File: src/rtl/camera_pkg.sv
// Shared frame geometry, datapath widths and centroid FSM state type for the
// camera pipeline.
package camera_pkg;

  localparam int unsigned H_ACTIVE = 320;
  localparam int unsigned V_ACTIVE = 240;

  localparam int unsigned SUM_W = 25;
  localparam int unsigned CNT_W = 17;
  localparam int unsigned X_W   = 9;
  localparam int unsigned Y_W   = 8;

  typedef enum logic [1:0] {
    IDLE,
    DIV,
    DONE
  } centroid_state_t;

endpackage

File: src/rtl/serial_divider.sv
// Unsigned restoring divider producing one quotient bit per cycle, MSB first.
// The first bit is produced on the start cycle itself; done pulses once after the last bit.
module serial_divider #(
  parameter int unsigned DVD_W = 25,
  parameter int unsigned DVS_W = 17,
  parameter int unsigned QUO_W = DVD_W
) (
  input  logic             clk_in,
  input  logic             rst_in,
  input  logic             start,
  input  logic [DVD_W-1:0] dividend,
  input  logic [DVS_W-1:0] divisor,
  output logic             busy,
  output logic             done,
  output logic [QUO_W-1:0] quotient
);

  localparam int unsigned IT_W = $clog2(DVD_W + 1);

  logic             busy_q, busy_d;
  logic             done_q, done_d;
  logic [IT_W-1:0]  iter_q, iter_d;
  logic [DVD_W-1:0] dvd_q, dvd_d;
  logic [DVS_W-1:0] dvs_q, dvs_d;
  logic [DVS_W-1:0] rem_q, rem_d;
  logic [QUO_W-1:0] quo_q, quo_d;

  logic [DVD_W-1:0] src_dvd;
  logic [DVS_W-1:0] src_dvs;
  logic [DVS_W-1:0] src_rem;
  logic [QUO_W-1:0] src_quo;
  logic [DVS_W:0]   trial;
  logic             fits;

  always_comb begin
    busy_d = busy_q;
    done_d = 1'b0;
    iter_d = iter_q;
    dvd_d  = dvd_q;
    dvs_d  = dvs_q;
    rem_d  = rem_q;
    quo_d  = quo_q;

    src_dvd = start ? dividend : dvd_q;
    src_dvs = start ? divisor  : dvs_q;
    src_rem = start ? '0       : rem_q;
    src_quo = start ? '0       : quo_q;
    trial   = {src_rem, src_dvd[DVD_W-1]};
    fits    = (trial >= {1'b0, src_dvs});

    if (start || busy_q) begin
      dvd_d = {src_dvd[DVD_W-2:0], 1'b0};
      dvs_d = src_dvs;
      rem_d = fits ? DVS_W'(trial - {1'b0, src_dvs}) : trial[DVS_W-1:0];
      // Quotient register only keeps the low QUO_W bits; higher bits shift out.
      quo_d = {src_quo[QUO_W-2:0], fits};
      if (start) begin
        iter_d = IT_W'(1);
        busy_d = 1'b1;
      end else begin
        iter_d = iter_q + IT_W'(1);
        if (iter_q == IT_W'(DVD_W - 1)) begin
          busy_d = 1'b0;
          done_d = 1'b1;
        end
      end
    end
  end

  always_ff @(posedge clk_in) begin
    if (rst_in) begin
      busy_q <= 1'b0;
      done_q <= 1'b0;
      iter_q <= '0;
      dvd_q  <= '0;
      dvs_q  <= '0;
      rem_q  <= '0;
      quo_q  <= '0;
    end else begin
      busy_q <= busy_d;
      done_q <= done_d;
      iter_q <= iter_d;
      dvd_q  <= dvd_d;
      dvs_q  <= dvs_d;
      rem_q  <= rem_d;
      quo_q  <= quo_d;
    end
  end

  assign busy     = busy_q;
  assign done     = done_q;
  assign quotient = quo_q;

endmodule

File: src/rtl/spot_centroid.sv
// Per-frame centroid of bright pixels: accumulates coordinate sums from the
// pixel stream and divides them by the bright-pixel count at frame end.
module spot_centroid
  import camera_pkg::*;
#(
  parameter int unsigned H_ACTIVE = camera_pkg::H_ACTIVE,
  parameter int unsigned V_ACTIVE = camera_pkg::V_ACTIVE,
  parameter logic [3:0]  THRESH   = 4'd10
) (
  input  logic             clk_in,
  input  logic             rst_in,
  input  logic [11:0]      pixel_in,
  input  logic             pixel_valid_in,
  input  logic             frame_done_in,
  output logic [X_W-1:0]   centroid_x_out,
  output logic [Y_W-1:0]   centroid_y_out,
  output logic [CNT_W-1:0] count_out,
  output logic             spot_found_out,
  output logic             centroid_valid_out,
  output logic             busy_out
);

  localparam logic [X_W-1:0] X_LAST = X_W'(H_ACTIVE - 1);
  localparam logic [Y_W-1:0] Y_LAST = Y_W'(V_ACTIVE - 1);

  logic [X_W-1:0]   x_cnt_q, x_cnt_d;
  logic [Y_W-1:0]   y_cnt_q, y_cnt_d;
  logic [SUM_W-1:0] sum_x_q, sum_x_d;
  logic [SUM_W-1:0] sum_y_q, sum_y_d;
  logic [CNT_W-1:0] cnt_q, cnt_d;
  logic [CNT_W-1:0] snap_cnt_q, snap_cnt_d;

  centroid_state_t  state_q, state_d;

  logic [X_W-1:0]   cx_q, cx_d;
  logic [Y_W-1:0]   cy_q, cy_d;
  logic [CNT_W-1:0] count_q, count_d;
  logic             found_q, found_d;
  logic             valid_q, valid_d;

  logic             bright;
  logic             div_start;
  logic             div_x_busy, div_y_busy;
  logic             div_x_done, div_y_done;
  logic [X_W-1:0]   quo_x;
  logic [Y_W-1:0]   quo_y;

  assign bright = (pixel_in[11:8] > THRESH) &&
                  (pixel_in[7:4]  > THRESH) &&
                  (pixel_in[3:0]  > THRESH);

  // Accumulation never stalls: frame end clears and drops any coincident pixel.
  always_comb begin
    x_cnt_d = x_cnt_q;
    y_cnt_d = y_cnt_q;
    sum_x_d = sum_x_q;
    sum_y_d = sum_y_q;
    cnt_d   = cnt_q;
    if (frame_done_in) begin
      x_cnt_d = '0;
      y_cnt_d = '0;
      sum_x_d = '0;
      sum_y_d = '0;
      cnt_d   = '0;
    end else if (pixel_valid_in) begin
      if (bright) begin
        sum_x_d = sum_x_q + SUM_W'(x_cnt_q);
        sum_y_d = sum_y_q + SUM_W'(y_cnt_q);
        cnt_d   = cnt_q + CNT_W'(1);
      end
      if (x_cnt_q == X_LAST) begin
        x_cnt_d = '0;
        y_cnt_d = (y_cnt_q == Y_LAST) ? '0 : y_cnt_q + Y_W'(1);
      end else begin
        x_cnt_d = x_cnt_q + X_W'(1);
      end
    end
  end

  always_comb begin
    state_d    = state_q;
    snap_cnt_d = snap_cnt_q;
    div_start  = 1'b0;
    cx_d       = cx_q;
    cy_d       = cy_q;
    count_d    = count_q;
    found_d    = found_q;
    valid_d    = 1'b0;
    case (state_q)
      IDLE: begin
        if (frame_done_in) begin
          if (cnt_q != '0) begin
            div_start  = 1'b1;
            snap_cnt_d = cnt_q;
            state_d    = DIV;
          end else begin
            cx_d    = '0;
            cy_d    = '0;
            count_d = '0;
            found_d = 1'b0;
            valid_d = 1'b1;
            state_d = DONE;
          end
        end
      end
      DIV: begin
        if (div_x_done && div_y_done) begin
          cx_d    = quo_x;
          cy_d    = quo_y;
          count_d = snap_cnt_q;
          found_d = 1'b1;
          valid_d = 1'b1;
          state_d = DONE;
        end
      end
      DONE:    state_d = IDLE;
      default: state_d = IDLE;
    endcase
  end

  always_ff @(posedge clk_in) begin
    if (rst_in) begin
      x_cnt_q    <= '0;
      y_cnt_q    <= '0;
      sum_x_q    <= '0;
      sum_y_q    <= '0;
      cnt_q      <= '0;
      snap_cnt_q <= '0;
      state_q    <= IDLE;
      cx_q       <= '0;
      cy_q       <= '0;
      count_q    <= '0;
      found_q    <= 1'b0;
      valid_q    <= 1'b0;
    end else begin
      x_cnt_q    <= x_cnt_d;
      y_cnt_q    <= y_cnt_d;
      sum_x_q    <= sum_x_d;
      sum_y_q    <= sum_y_d;
      cnt_q      <= cnt_d;
      snap_cnt_q <= snap_cnt_d;
      state_q    <= state_d;
      cx_q       <= cx_d;
      cy_q       <= cy_d;
      count_q    <= count_d;
      found_q    <= found_d;
      valid_q    <= valid_d;
    end
  end

  serial_divider #(
    .DVD_W (SUM_W),
    .DVS_W (CNT_W),
    .QUO_W (X_W)
  ) u_div_x (
    .clk_in   (clk_in),
    .rst_in   (rst_in),
    .start    (div_start),
    .dividend (sum_x_q),
    .divisor  (cnt_q),
    .busy     (div_x_busy),
    .done     (div_x_done),
    .quotient (quo_x)
  );

  serial_divider #(
    .DVD_W (SUM_W),
    .DVS_W (CNT_W),
    .QUO_W (Y_W)
  ) u_div_y (
    .clk_in   (clk_in),
    .rst_in   (rst_in),
    .start    (div_start),
    .dividend (sum_y_q),
    .divisor  (cnt_q),
    .busy     (div_y_busy),
    .done     (div_y_done),
    .quotient (quo_y)
  );

  assign centroid_x_out     = cx_q;
  assign centroid_y_out     = cy_q;
  assign count_out          = count_q;
  assign spot_found_out     = found_q;
  assign centroid_valid_out = valid_q;
  assign busy_out           = (state_q == DIV) || div_x_busy || div_y_busy;

endmodule

File: config.mk
export PLATFORM = ihp-sg13g2
export DESIGN_NAME = spot_centroid
export DESIGN_NICKNAME = d
export VERILOG_FILES = /design/src/rtl/camera_pkg.sv /design/src/rtl/serial_divider.sv /design/src/rtl/spot_centroid.sv
export SDC_FILE = /design/constraint.sdc
export NUM_CORES = 1
export LEC_CHECK = 0
export ABC_AREA = 0
export BUFFER_PORTS_ARGS = -buffer_cell sg13g2_buf_2
export CAP_MARGIN = 20
export CORE_MARGIN = 20
export CORE_UTILIZATION = 55
export CTS_BUF_LIST = sg13g2_buf_4 sg13g2_buf_8 sg13g2_buf_16
export DETAILED_ROUTE_END_ITERATION = 8
export GPL_ROUTABILITY_DRIVEN = 0
export GPL_TIMING_DRIVEN = 0
export PLACE_DENSITY = 0.78
export SLEW_MARGIN = 20
export SYNTH_ARGS = -nofsm -noshare
export SYNTH_HDL_FRONTEND = slang
export SYNTH_SLANG_ARGS = --single-unit
export TNS_END_PERCENT = 5
File: constraint.sdc
create_clock -name clk_in -period 4.1 [get_ports clk_in]
set_input_delay 0.41 -clock clk_in [delete_from_list [all_inputs] [get_ports clk_in]]
set_output_delay 0.41 -clock clk_in [all_outputs]
set_load 0.01 [all_outputs]
Word-level counts from Yosys, hierarchy flattened
Index checks and enable logic that the tools add are counted.

Bits in registers: 286. Bits of input ports: 16. Output and inout bits: 37. Logic and storage cells: 119.

Add/subtract/negate cells: 9. Magnitude comparators: 5. Equality and inequality tests: 8. Mux-type cells: 47. Bitwise logic cells: 2. Reductions and logical operators: 22.

Operators by type and width (number): $mux W17 (9); $mux W25 (2); $mux W8 (5); $ge A18 B17 Y1 (2); $mux W9 (4); $pmux W17 S2 (1); $sub A17 B17 Y17 (2); $add A25 B8 Y25 (1); $add A25 B9 Y25 (1); $pmux W9 S2 (1); $add A17 B1 Y17 const B (1); $reduce_bool A17 Y1 (1); $pmux W8 S2 (1); $mux W1 (15); $gt A4 B4 Y1 const B (3); $add A5 B1 Y5 const B (2); $eq A5 B5 Y1 const B (2); $mux W5 (2); $reduce_and A2 Y1 (5); $add A9 B1 Y9 const B (1); $eq A9 B9 Y1 const B (1); $add A8 B1 Y8 const B (1); $eq A8 B8 Y1 const B (1); $mux W7 (1); other kinds (14) (28).

Depth between registers and ports, before layout
Gate-level depths: netlist (run 1).

Depth after elaboration: 7. Depth in mapped cells: 18. Depth with buffers taken out: 11.

Cells and area by module
From an unflattened synthesis (run 1), not the netlist that was laid out.

Cell total of the unflattened synthesis: 2049. Area total of the unflattened synthesis: 30780.7 um2.

Modules (own cells, without submodules): spot_centroid (instances 1, cells each 796, area an instance 12984.1 um2, seq. area each 6809.4 um2); serial_divider (u_div_y) (instances 1, cells each 638, area an instance 9013.7 um2, seq. area each 3576.2 um2); serial_divider (u_div_x) (instances 1, cells each 615, area an instance 8782.9 um2, seq. area each 3625.2 um2).

Worst setup path before layout (run 1)
No wires, ideal clock.

Kind: input-to-reg. From: in pixel_valid_in. To: reg cnt_q[16]. Setup time: 120 ps. Data arrival time: 2137 ps. Required time: 3980 ps. Setup slack: 1843 ps. Stages on the path: 16. Buffers on the path: 5. Cell sequence: buf_8 -> nand4_1 -> nor4_2 -> buf_8 -> and4_1 -> buf_2 -> and4_1 -> buf_2 -> nand3_1 -> nor2_2 -> nand3_1 -> buf_2 -> nor3_2 -> nand4_1 -> xor2_1 -> nor2_2.

Word-level cells in the longest chain between the ends: 1.

Ends and longest elaborated chain: start: declaration (line spot_centroid.sv:13) `input logic pixel_valid_in,`; $reduce_and A2 Y1 (no source line); end signal: assignment (line spot_centroid.sv:140) `cnt_q <= cnt_d;`; end: declaration (line spot_centroid.sv:30) `logic [CNT_W-1:0] cnt_q, cnt_d;`.

Every way passes these cells. A chain may end at the register's enable or synchronous reset.

Final worst setup path (run 1)
From: reg state_q[0]. To: reg u_div_x.dvs_q[15].

Word-level cells in the longest chain between the ends: 3. Elaborated cells between the ends (all ways): 4. Those cells by class: mux (2); reduce/logical (2).

Ends and longest elaborated chain: start: declaration (line spot_centroid.sv:33) `centroid_state_t state_q, state_d;`; start signal: assignment (line spot_centroid.sv:142) `state_q <= state_d;`; $logic_not A2 Y1 (*) (line spot_centroid.sv:89) `case (state_q)`; $mux W1 (*) (line spot_centroid.sv:89); $mux W17 / $logic_or A1 B1 Y1 (equally long branches) (line serial_divider.sv:45, serial_divider.sv:51); end signal: assignment (line serial_divider.sv:84) `dvs_q <= dvs_d;`; end: declaration (line serial_divider.sv:24) `logic [DVS_W-1:0] dvs_q, dvs_d;`.

Mark *: on every way between the ends. The rest lies on a longest branch, timed or not.

==> results.py, run 1 <==
metrics = {
    "finish": {
        "drive_gt1_frac": 0.07574,
        "multi_input_area_sq_mm": 0.01412,
        "layout_common_cells": "buf_1, dfrbpq_1, tiehi, nor2_1, nand2_1",
        "regArea_sq_mm": 0.01401,
        "area_growth_pct": 17.49,
        "final_nets": 2548,
        "antenna_cells": 0,
        "final_common_cell": "buf_1",
        "n_fill_cell": 2693,
    },
    "job": {
        "cap_violations": 0,
    },
    "yosys": {
        "ys_top_cells_by_area": "dfrbpq_1, nor2_1, a21oi_1",
        "synth_warnings": 1,
        "ys_seq_area_frac": 0.4560,
        "synth_ff_type": "dfrbpq_1",
        "synth_top_area_share": 0.4560,
        "ys_seq_elements": 286,
        "yosysTopAreaCell": "dfrbpq_1",
        "synthCells": 2037,
        "ys_types": 37,
        "synth_area_sq_mm": 0.03073,
        "syn_area_per_cell_sq_um": 15.09,
    },
    "worst_setup_path": {
        "crit_type": "reg -> reg",
        "endpoint_kind": "flip-flop",
        "critPathLaunchType": "flip-flop",
        "worstPathArrival_ps": 3770,
        "worstPathMaxFanout": 8,
        "worstPathRequired_ps": 4260,
    },
    "power_and_ir_drop": {
        "combPwrFrac": 0.025,
        "p_per_area_mw_per_mm2": 176.8,
        "p_leak_nw": 1342,
        "peakVddDrop_mv": 4.758,
        "total_power_mw": 6.385,
        "intPower_mw": 5.397,
        "p_switching_mw": 0.9874,
        "p_sw_frac": 0.1546,
        "seq_power_share": 0.593,
        "pwr-share-clk": 0.382,
    },
    "clock_network": {
        "htree_num_levels": 3,
        "root_buffer": "buf_8",
        "cts_tree": "done",
        "cts_resized": 0,
        "cts_buffers": 45,
        "cts_buffer_depth": 3,
        "clkLatencyLatePin_ps": 320,
        "clock_sinks": 286,
        "post-cts-setup-buffers": 0,
        "postCtsHoldBufs": 0,
        "path_clk_slew_ps": 30,
    },
    "global_routing": {
        "busiest_layer": "Metal2",
        "grtUsageTotal": 0.1184,
        "grtUsagemetal2": 0.2949,
        "grt_pass1_vias": 15080,
        "antenna_found_initial": 0,
        "grt_use_metal4": 0.01751,
        "overflow": 0,
        "use_metal3": 0.1749,
        "grt_pass1_wl_mm": 106.6,
        "grt_start_max_net_pins": 9,
    },
    "status": {
        "status": "finished clean",
    },
    "sta": {
        "hold_viol": 0,
        "tns_ps": 0,
        "setup_viol": 0,
        "slew_viol_final": 0,
        "fin_crit_ps": 3603,
        "tightestPinTransition_ps": 396.8,
        "fin_worst_skew_ps": 16.20,
        "timing.final.crit_share": 0.8788,
        "relSlewSlack": 0.8417,
        "rsz0062_at_grt": "false",
        "max_freq_mhz": 277.5,
        "drv_fanout": 0,
    },
    "drt": {
        "drt_wl_total_mm": 69.79,
        "drt_iter0_drc": 1064,
        "wl_per_cell_um": 27.53,
        "ant_nets": 0,
        "num_vias": 15400,
        "viasPerCell": 6.075,
        "drt_first_pass_iters": 5,
        "route.detailed.drc": 0,
    },
    "floorplan": {
        "io_pins": 53,
        "rows": 61,
        "core-area_sq_mm": 0.05445,
        "die_w_um": 276.4,
        "taps": 0,
        "die-area_sq_mm": 0.07638,
        "start_util": 0.5643,
        "die_h_um": 276.4,
    },
    "placement": {
        "io_buffers": 50,
        "dp_hpwl_mm": 55.03,
    },
    "min_path": {
        "min_path_type": "in -> reg",
    },
}
==> metrics by stage <==
stage / instances / util / hold WS [ps] / setup slack [ps] / cell area [sq um]
after global routing: 2535 / 0.6631 / 270.4 / 297.0 / 36110
final: 2535 / 0.6631 / 295.8 / 496.8 / 36110
after global placement: 2372 / 0.6107 / 287.3 / 1362 / 33250
after CTS: 2535 / 0.6631 / 278.0 / 566.6 / 36110
after floorplan: 2322 / - / 278.8 / 1843 / 32800
after detailed placement: 2485 / 0.6257 / 293.8 / 318.2 / 34070
==> power groups by stage <==
stage / registers, mW / clock network, mW / logic, mW
global route: 3.78 / 2.53 / 0.178
detailed placement: 3.82 / 0 / 0.154
floorplan: 3.82 / 0 / 0.0937
global placement: 3.82 / 0 / 0.135
finish: 3.79 / 2.44 / 0.162
CTS: 3.79 / 2.44 / 0.154
==> cells by family (layout without fill, tap and decap cells) <==
group	Yosys count	count (layout)	synth area share
simple gates	894	894	0.2525
xor+xnor	147	147	0.06944
other cells	1	286	0.0002362
mux	11	11	0.006495
flops	286	286	0.4560
compound gates	382	382	0.1310
buf+inv	316	529	0.08444
==> routing by layer <==
layer   wire length (um)  share of wire  vias up
Metal3             28580           0.41      644
Metal5               206         0.0030        -
Metal1                 -              -     7770
Metal4              5496          0.079       22
Metal2             35510           0.51     6963
==> state kept, by name, indices dropped and copies added, names as in the netlist, 17 cells and up <==
name	cells
u_div_y.dvd_q	24
u_div_y.dvs_q	17
sum_x_q	25
u_div_x.dvs_q	17
cnt_q	17
sum_y_q	25
u_div_x.rem_q	17
u_div_x.dvd_q	24
snap_cnt_q	17
count_out	17
u_div_y.rem_q	17
==> synthesized netlist by cell type, types with 5 or more instances <==
cell and number:
dfrbpq_1 286, nor2_1 257, buf_1 195, nand2_1 165
a21oi_1 158, nor2b_1 87, nor3_1 87, xnor2_1 82
o21ai_1 79, a221oi_1 70, xor2_1 65, nand3_1 59
a22oi_1 52, nand2b_1 52, buf_2 51, inv_1 46
and2_1 45, nand4_1 36, a21o_1 22, or2_1 21
nand3b_1 16, buf_4 14, or3_1 14, and4_1 13
and3_1 12, mux2_1 11, nor4_1 11, buf_8 7
nor2_2 7, nor3_2 5
==> worst max-delay path, stage by stage, from the launching register on <==
cell	delay, ps
dfrbpq_1	220
nor2b_1	270
nand2b_1	170
buf_2	120
buf_1	170
nor2_1	110
buf_4	110
buf_1	230
buf_2	170
buf_1	250
buf_4	190
buf_1	210
buf_2	150
buf_1	230
buf_1	210
buf_1	260
nand2_1	230
a21oi_1	140
==> path summary, 6_finish.rpt <==
check | start | to | slack [ps] | depth (start not counted)
max reg2reg | state_q[0] | u_div_x.dvs_q[15] | 500 | 17
min | pixel_valid_in | x_cnt_q[0] | 300 | 3
max | state_q[0] | u_div_x.dvs_q[15] | 500 | 17
min reg2reg | snap_cnt_q[8] | snap_cnt_q[8] | 300 | 2
==> cell type report <==
| cell class | instances | share of cell area |
|---|---|---|
| Multi-Input combinational cell | 1434 | 0.3910 |
| Sequential cell | 286 | 0.3880 |
| Buffer | 269 | 0.06472 |
| Tie cell | 286 | 0.05749 |
| Clock buffer | 49 | 0.05613 |
| Timing Repair Buffer | 163 | 0.03528 |
| Inverter | 47 | 0.007136 |
| Clock inverter | 1 | 0.0002010 |
Power figures use the tool's default switching activity.
==> run 2: changes to the inputs <==
--- a/config.mk
+++ b/config.mk
@@ -5,7 +5,7 @@
 export SDC_FILE = /design/constraint.sdc
 export NUM_CORES = 1
 export LEC_CHECK = 0
-export ABC_AREA = 0
+export ABC_AREA = 1
 export BUFFER_PORTS_ARGS = -buffer_cell sg13g2_buf_2
 export CAP_MARGIN = 20
 export CORE_MARGIN = 20
@@ -14,7 +14,7 @@
 export DETAILED_ROUTE_END_ITERATION = 8
 export GPL_ROUTABILITY_DRIVEN = 0
 export GPL_TIMING_DRIVEN = 0
-export PLACE_DENSITY = 0.78
+export PLACE_DENSITY = 0.79
 export SLEW_MARGIN = 20
 export SYNTH_ARGS = -nofsm -noshare
 export SYNTH_HDL_FRONTEND = slang
==> run 2 against run 1 <==
  * Hold slack improved by 7.2 ps
  * Global-route usage shrank 0.94 points
  * Clock skew down 5.0 ps
  * Sequential cell count unchanged
  * Sequential share of layout area up 4.9 points
  * Combinational power shrank 20%
  * Critical path depth rose by 13
  * Clock power decreased by 2%
==> results.py, run 2 <==
metrics = {
    "drt": {
        "drt_iter0_drc": 849,
        "drt_wl_total_mm": 56.61,
        "drt_first_pass_iters": 5,
        "wl_per_cell_um": 25.05,
        "ant_nets": 0,
        "num_vias": 13200,
        "route.detailed.drc": 0,
        "viasPerCell": 5.841,
    },
    "worst_setup_path": {
        "worstPathMaxFanout": 8,
        "regToRegEndpoint": "u_div_x.rem_q[15]",
        "r2r_slack_ps": 280,
        "rr_worst_depth": 30,
        "cp_slowest_stage_delay_ps": 240,
        "cpMostUsedCell": "nand2_2",
        "crit_type": "reg -> reg",
        "endpoint_kind": "flip-flop",
        "critPathLaunchType": "flip-flop",
        "r2r_start": "cnt_q[14]",
        "slowest_stage": "dfrbpq_1",
        "worstPathArrival_ps": 3990,
        "worstPathRequired_ps": 4270,
    },
    "yosys": {
        "synthCells": 1780,
        "synth_area_sq_mm": 0.02682,
        "ys_top_cells_by_area": "dfrbpq_1, nor2_1, nand2_1",
        "synth.most_common_cell": "dfrbpq_1",
        "synth_warnings": 1,
        "ys_seq_area_frac": 0.5223,
        "ys_types": 35,
        "yosysTopAreaCell": "dfrbpq_1",
        "ys_seq_elements": 286,
        "syn_area_per_cell_sq_um": 15.07,
        "synth_common_cells": "dfrbpq_1, nor2_1, nand2_1",
        "synth_ff_type": "dfrbpq_1",
        "synth_top_area_share": 0.5223,
    },
    "sta": {
        "slew_viol_final": 0,
        "timing.final.crit_share": 0.9325,
        "relSlewSlack": 0.8514,
        "drv_fanout": 0,
        "tightestPinTransition_ps": 372.5,
        "setup_viol": 0,
        "fin_worst_skew_ps": 11.17,
        "hold_viol": 0,
        "max_freq_mhz": 261.6,
        "rsz0062_at_grt": "false",
        "fin_crit_ps": 3823,
        "tns_ps": 0,
    },
    "floorplan": {
        "taps": 0,
        "core-area_sq_mm": 0.04747,
        "start_util": 0.5651,
        "rows": 57,
        "die-area_sq_mm": 0.06804,
        "io_pins": 53,
        "die_h_um": 260.8,
        "die_w_um": 260.8,
    },
    "power_and_ir_drop": {
        "p_leak_nw": 1125,
        "peakVddDrop_mv": 4.596,
        "p_per_area_mw_per_mm2": 196.9,
        "combPwrFrac": 0.020,
        "seq_power_share": 0.599,
        "intPower_mw": 5.386,
        "total_power_mw": 6.317,
        "p_sw_frac": 0.1472,
        "p_switching_mw": 0.9298,
        "pwr-share-clk": 0.380,
    },
    "clock_network": {
        "path_clk_slew_ps": 30,
        "cts_tree": "done",
        "clock_sinks": 286,
        "htree_num_levels": 3,
        "root_buffer": "buf_8",
        "clkLatencyLatePin_ps": 310,
        "cts_buffers": 45,
        "cts_resized": 0,
        "post-cts-setup-buffers": 0,
        "cts_buffer_depth": 3,
        "postCtsHoldBufs": 0,
    },
    "job": {
        "cap_violations": 0,
    },
    "finish": {
        "layout_common_cells": "dfrbpq_1, tiehi, nor2_1, nand2_1, a21oi_1",
        "top_regs": "sum_x_q x25, sum_y_q x25",
        "antenna_cells": 0,
        "area_growth_pct": 19.59,
        "drive_gt1_frac": 0.08319,
        "final_nets": 2273,
    },
    "min_path": {
        "min_from": "cnt_q[2]",
        "min_path_type": "reg -> reg",
        "whs_path_depth": 2,
        "holdPathEnd": "cnt_q[2]",
    },
    "global_routing": {
        "overflow": 0,
        "grtUsageTotal": 0.1089,
        "antenna_found_initial": 0,
        "grt_pass1_wl_mm": 88.52,
        "grt_pass1_vias": 12970,
        "grt_start_max_net_pins": 9,
    },
    "status": {
        "status": "finished clean",
    },
    "placement": {
        "io_buffers": 51,
        "dp_hpwl_mm": 44.51,
    },
}
-- run 2: through the flow --
stage / setup slack (ps) / instance area (sq um) / util / cells / hold WS [ps]
after floorplan: 1640 / 28890 / - / 2065 / 259.4
after global placement: 1077 / 29360 / 0.6184 / 2116 / 275.0
after detailed placement: 197.3 / 30040 / 0.6328 / 2210 / 286.6
after CTS: 199.8 / 32070 / 0.6756 / 2260 / 295.6
after global routing: 21.33 / 32080 / 0.6758 / 2260 / 313.3
final: 276.7 / 32080 / 0.6758 / 2260 / 303.0
-- run 2: worst max-delay path by stage --
| stage | start | endpoint | slack [ps] | cells after the start |
|---|---|---|---|---|
| final | cnt_q[14] | u_div_x.rem_q[15] | 280 | 30 |
| after global routing | cnt_q[5] | u_div_x.rem_q[15] | 20 | 31 |
| after CTS | cnt_q[14] | u_div_x.rem_q[15] | 200 | 28 |
| after detailed placement | cnt_q[14] | u_div_x.rem_q[15] | 200 | 28 |
| after global placement | frame_done_in | u_div_x.rem_q[15] | 1080 | 30 |
| after floorplan | frame_done_in | u_div_x.rem_q[14] | 1640 | 30 |
-- run 2: layout make-up --
class	instances	area, sq um
sequential	286	14010
tie	286	2076
fill	2333	15390
inverter	160	880.0
buffer	98	834.6
timing repair buffer	145	1149
clock inverter	1	7.258
multi-input combinational	1235	11100
clock buffer	49	2027
-- run 2: power groups by stage --
stage	Sequential, mW	Combinational, mW	Clock, mW
final	3.79	0.129	2.40
after global routing	3.78	0.145	2.51
after CTS	3.79	0.122	2.42
after detailed placement	3.82	0.122	0
after global placement	3.82	0.109	0
after floorplan	3.82	0.0771	0
-- run 2: cell families (layout without fill, tap and decap cells) --
group / after synthesis / after routing / share of synthesized area
XOR/XNOR: 53 / 53 / 0.02868
buffers and inverters: 258 / 453 / 0.06392
AND/OR/NAND/NOR: 830 / 830 / 0.2575
other: 1 / 286 / 0.0002706
AO/OA/AOI/OAI: 352 / 352 / 0.1273
flip-flops: 286 / 286 / 0.5223
-- run 2: worst max-delay path, delay by kind of cell (launching register included) --
family	cells	cell delay [ps]
buf+inv	13	1910
simple gates	16	1440
flops	1	240
compound gates	1	100
-- run 2: layer usage --
metal / routed length [um] / GRT usage / vias up
Metal2: 31280 / 0.2941 / 5976
Metal5: 33 / 0 / -
Metal4: 3170 / 0.002843 / 10
Metal3: 22130 / 0.1543 / 454
Metal1: - / - / 6761
==> run 3: changes to the inputs <==
--- a/config.mk
+++ b/config.mk
@@ -8,13 +8,15 @@
 export ABC_AREA = 1
 export BUFFER_PORTS_ARGS = -buffer_cell sg13g2_buf_2
 export CAP_MARGIN = 20
+export CELL_PAD_IN_SITES_DETAIL_PLACEMENT = 2
+export CELL_PAD_IN_SITES_GLOBAL_PLACEMENT = 2
 export CORE_MARGIN = 20
-export CORE_UTILIZATION = 55
+export CORE_UTILIZATION = 39
 export CTS_BUF_LIST = sg13g2_buf_4 sg13g2_buf_8 sg13g2_buf_16
 export DETAILED_ROUTE_END_ITERATION = 8
 export GPL_ROUTABILITY_DRIVEN = 0
 export GPL_TIMING_DRIVEN = 0
-export PLACE_DENSITY = 0.79
+export PLACE_DENSITY = 0.82
 export SLEW_MARGIN = 20
 export SYNTH_ARGS = -nofsm -noshare
 export SYNTH_HDL_FRONTEND = slang
==> run 3 against run 2 <==
  * Non-clock buffer count rose by 1
  * Clock skew is 5.2 ps higher
  * Count of clock-buffer cells in the layout stayed put
  * Register-to-register slack improved by 70 ps
  * Final area hardly changed
  * Final cell count about the same
  * Core utilization shrank 20 points
  * Maximum frequency increased by 1.9%
  * Routed wire length is 21% higher
  * Global-route usage fell by 1.1 points
  * Worst setup slack improved by 70 ps
  * Sequential share of layout area is essentially flat
==> results.py, run 3 (synthesis gave the netlist of run 2 again) <==
metrics = {
    "power_and_ir_drop": {
        "peakVddDrop_mv": 10.48,
        "total_power_mw": 6.373,
        "p_leak_nw": 2280,
        "p_per_area_mw_per_mm2": 198.5,
    },
    "worst_setup_path": {
        "regToRegEndpoint": "u_div_x.rem_q[15]",
        "worstPathMaxFanout": 8,
        "r2r_slack_ps": 350,
        "crit_buf_inv": 16,
        "rr_worst_depth": 34,
        "cp_slowest_stage_delay_ps": 210,
        "slowest_stage": "dfrbpq_1",
        "critPathCapture": "u_div_x.rem_q[15]",
        "crit_type": "reg -> reg",
        "crit_start": "cnt_q[5]",
        "endpoint_kind": "flip-flop",
        "r2r_start": "cnt_q[5]",
        "cp.depth": 34,
        "critPathLaunchType": "flip-flop",
        "cpMostUsedCell": "buf_2",
        "worstPathRequired_ps": 4280,
        "worstPathArrival_ps": 3930,
        "critPathTopFamily": "buffers and inverters",
    },
    "floorplan": {
        "die_h_um": 302.3,
        "rows": 68,
        "taps": 0,
        "io_pins": 53,
        "core-area_sq_mm": 0.06737,
        "start_util": 0.3982,
        "die-area_sq_mm": 0.09136,
        "die_w_um": 302.3,
    },
    "sta": {
        "max_freq_mhz": 266.4,
        "fin_worst_skew_ps": 16.36,
        "relSlewSlack": 0.8594,
        "timing.final.crit_share": 0.9154,
        "fin_crit_ps": 3753,
        "rsz0062_at_grt": "false",
        "drv_fanout": 0,
        "slew_viol_final": 0,
        "tightestPinTransition_ps": 352.4,
        "setup_viol": 0,
        "hold_viol": 0,
    },
    "drt": {
        "wl_per_cell_um": 30.34,
        "drt_iter0_drc": 662,
        "num_vias": 12970,
        "route.detailed.drc": 0,
        "drt_wl_total_mm": 68.59,
        "drt_first_pass_iters": 7,
        "viasPerCell": 5.734,
        "ant_nets": 0,
    },
    "finish": {
        "final_nets": 2274,
        "antenna_cells": 0,
        "drive_gt1_frac": 0.08625,
        "finalInstanceArea_sq_mm": 0.03210,
        "layout_common_cells": "dfrbpq_1, tiehi, nor2_1, nand2_1, a21oi_1",
        "utilization": 0.4765,
        "area_growth_pct": 19.66,
        "top_regs": "sum_x_q x25, sum_y_q x25",
    },
    "global_routing": {
        "grtUsageTotal": 0.09843,
        "antenna_found_initial": 0,
        "grt_start_max_net_pins": 9,
        "overflow": 0,
        "grt_pass1_vias": 13920,
        "grt_pass1_wl_mm": 103.5,
    },
    "min_path": {
        "min_from": "u_div_y.dvd_q[15]",
        "min_path_type": "reg -> reg",
    },
    "clock_network": {
        "root_buffer": "buf_8",
        "postCtsHoldBufs": 0,
        "cts_tree": "done",
        "clkLatencyLatePin_ps": 320,
        "cts_buffers": 45,
        "cts_buffer_depth": 3,
        "htree_num_levels": 3,
        "path_clk_slew_ps": 30,
        "clock_sinks": 286,
    },
    "placement": {
        "dp_hpwl_mm": 54.04,
        "io_buffers": 51,
        "placed_cell_area_sq_mm": 0.03004,
    },
    "status": {
        "status": "finished clean",
    },
    "job": {
        "cap_violations": 0,
    },
}
==> run 3: changes by cell type in the layout (fill, tap and decap cells not counted), sizes merged <==
cell	before	now
buf	292	293
==> run 3: routing by layer <==
metal	wire, um	track usage
Metal5	0	0
Metal2	40090	0.2625
Metal3	27050	0.1418
Metal4	1448	0.001878
==> run 3: worst min-delay path by stage <==
stage	end	slack, ps	cells after the start
floorplan	sum_x_q[24]	260	1
global placement	sum_x_q[24]	290	1
detailed placement	u_div_x.rem_q[15]	300	2
CTS	x_cnt_q[0]	290	3
global route	x_cnt_q[0]	310	3
finish	u_div_y.dvd_q[15]	310	2
==> run 3: through the flow <==
| stage | std cells | setup TNS, ps | worst slack [ps] | hold slack (ps) |
|---|---|---|---|---|
| 4_1_cts | 2261 | 0 | 6.316 | 292.5 |
| 2_1_floorplan | 2065 | 0 | 1640 | 259.4 |
| 3_5_place_dp | 2210 | -14620 | -469.9 | 296.8 |
| 6_report | 2261 | 0 | 346.8 | 305.3 |
| 5_1_grt | 2261 | 0 | 47.93 | 311.5 |
| 3_3_place_gp | 2116 | 0 | 812.7 | 287.2 |
==> run 3: power breakdown <==
group / internal (mW) / switching [mW]
Sequential: 3.78 / 0.00220
Clock: 1.57 / 0.874
Combinational: 0.0285 / 0.108
Total: 5.39 / 0.984
==> run 3: worst register-to-register path: cells and delay by family, from the launching register on <==
| family | cells | stage delay [ps] |
|---|---|---|
| AOI/OAI and AO/OA | 2 | 250 |
| buffers and inverters | 16 | 1930 |
| DFF | 1 | 210 |
| and+or+nand+nor | 16 | 1260 |
==> run 3: area by class of cell <==
| cell class | instances | area [sq um] |
|---|---|---|
| Sequential cell | 286 | 14010 |
| Tie cell | 286 | 2076 |
| Fill cell | 4468 | 35270 |
| Buffer | 98 | 834.6 |
| Clock inverter | 1 | 7.258 |
| Timing Repair Buffer | 146 | 1168 |
| Inverter | 160 | 880.0 |
| Clock buffer | 49 | 2027 |
| Multi-Input combinational cell | 1235 | 11100 |
==> run 3: repair_timing <==
action,4_1_cts,5_1_grt
setup buffers,1,0
gates resized for setup,4,6
endpoints found under the setup margin,24,38
pin swaps,1,0
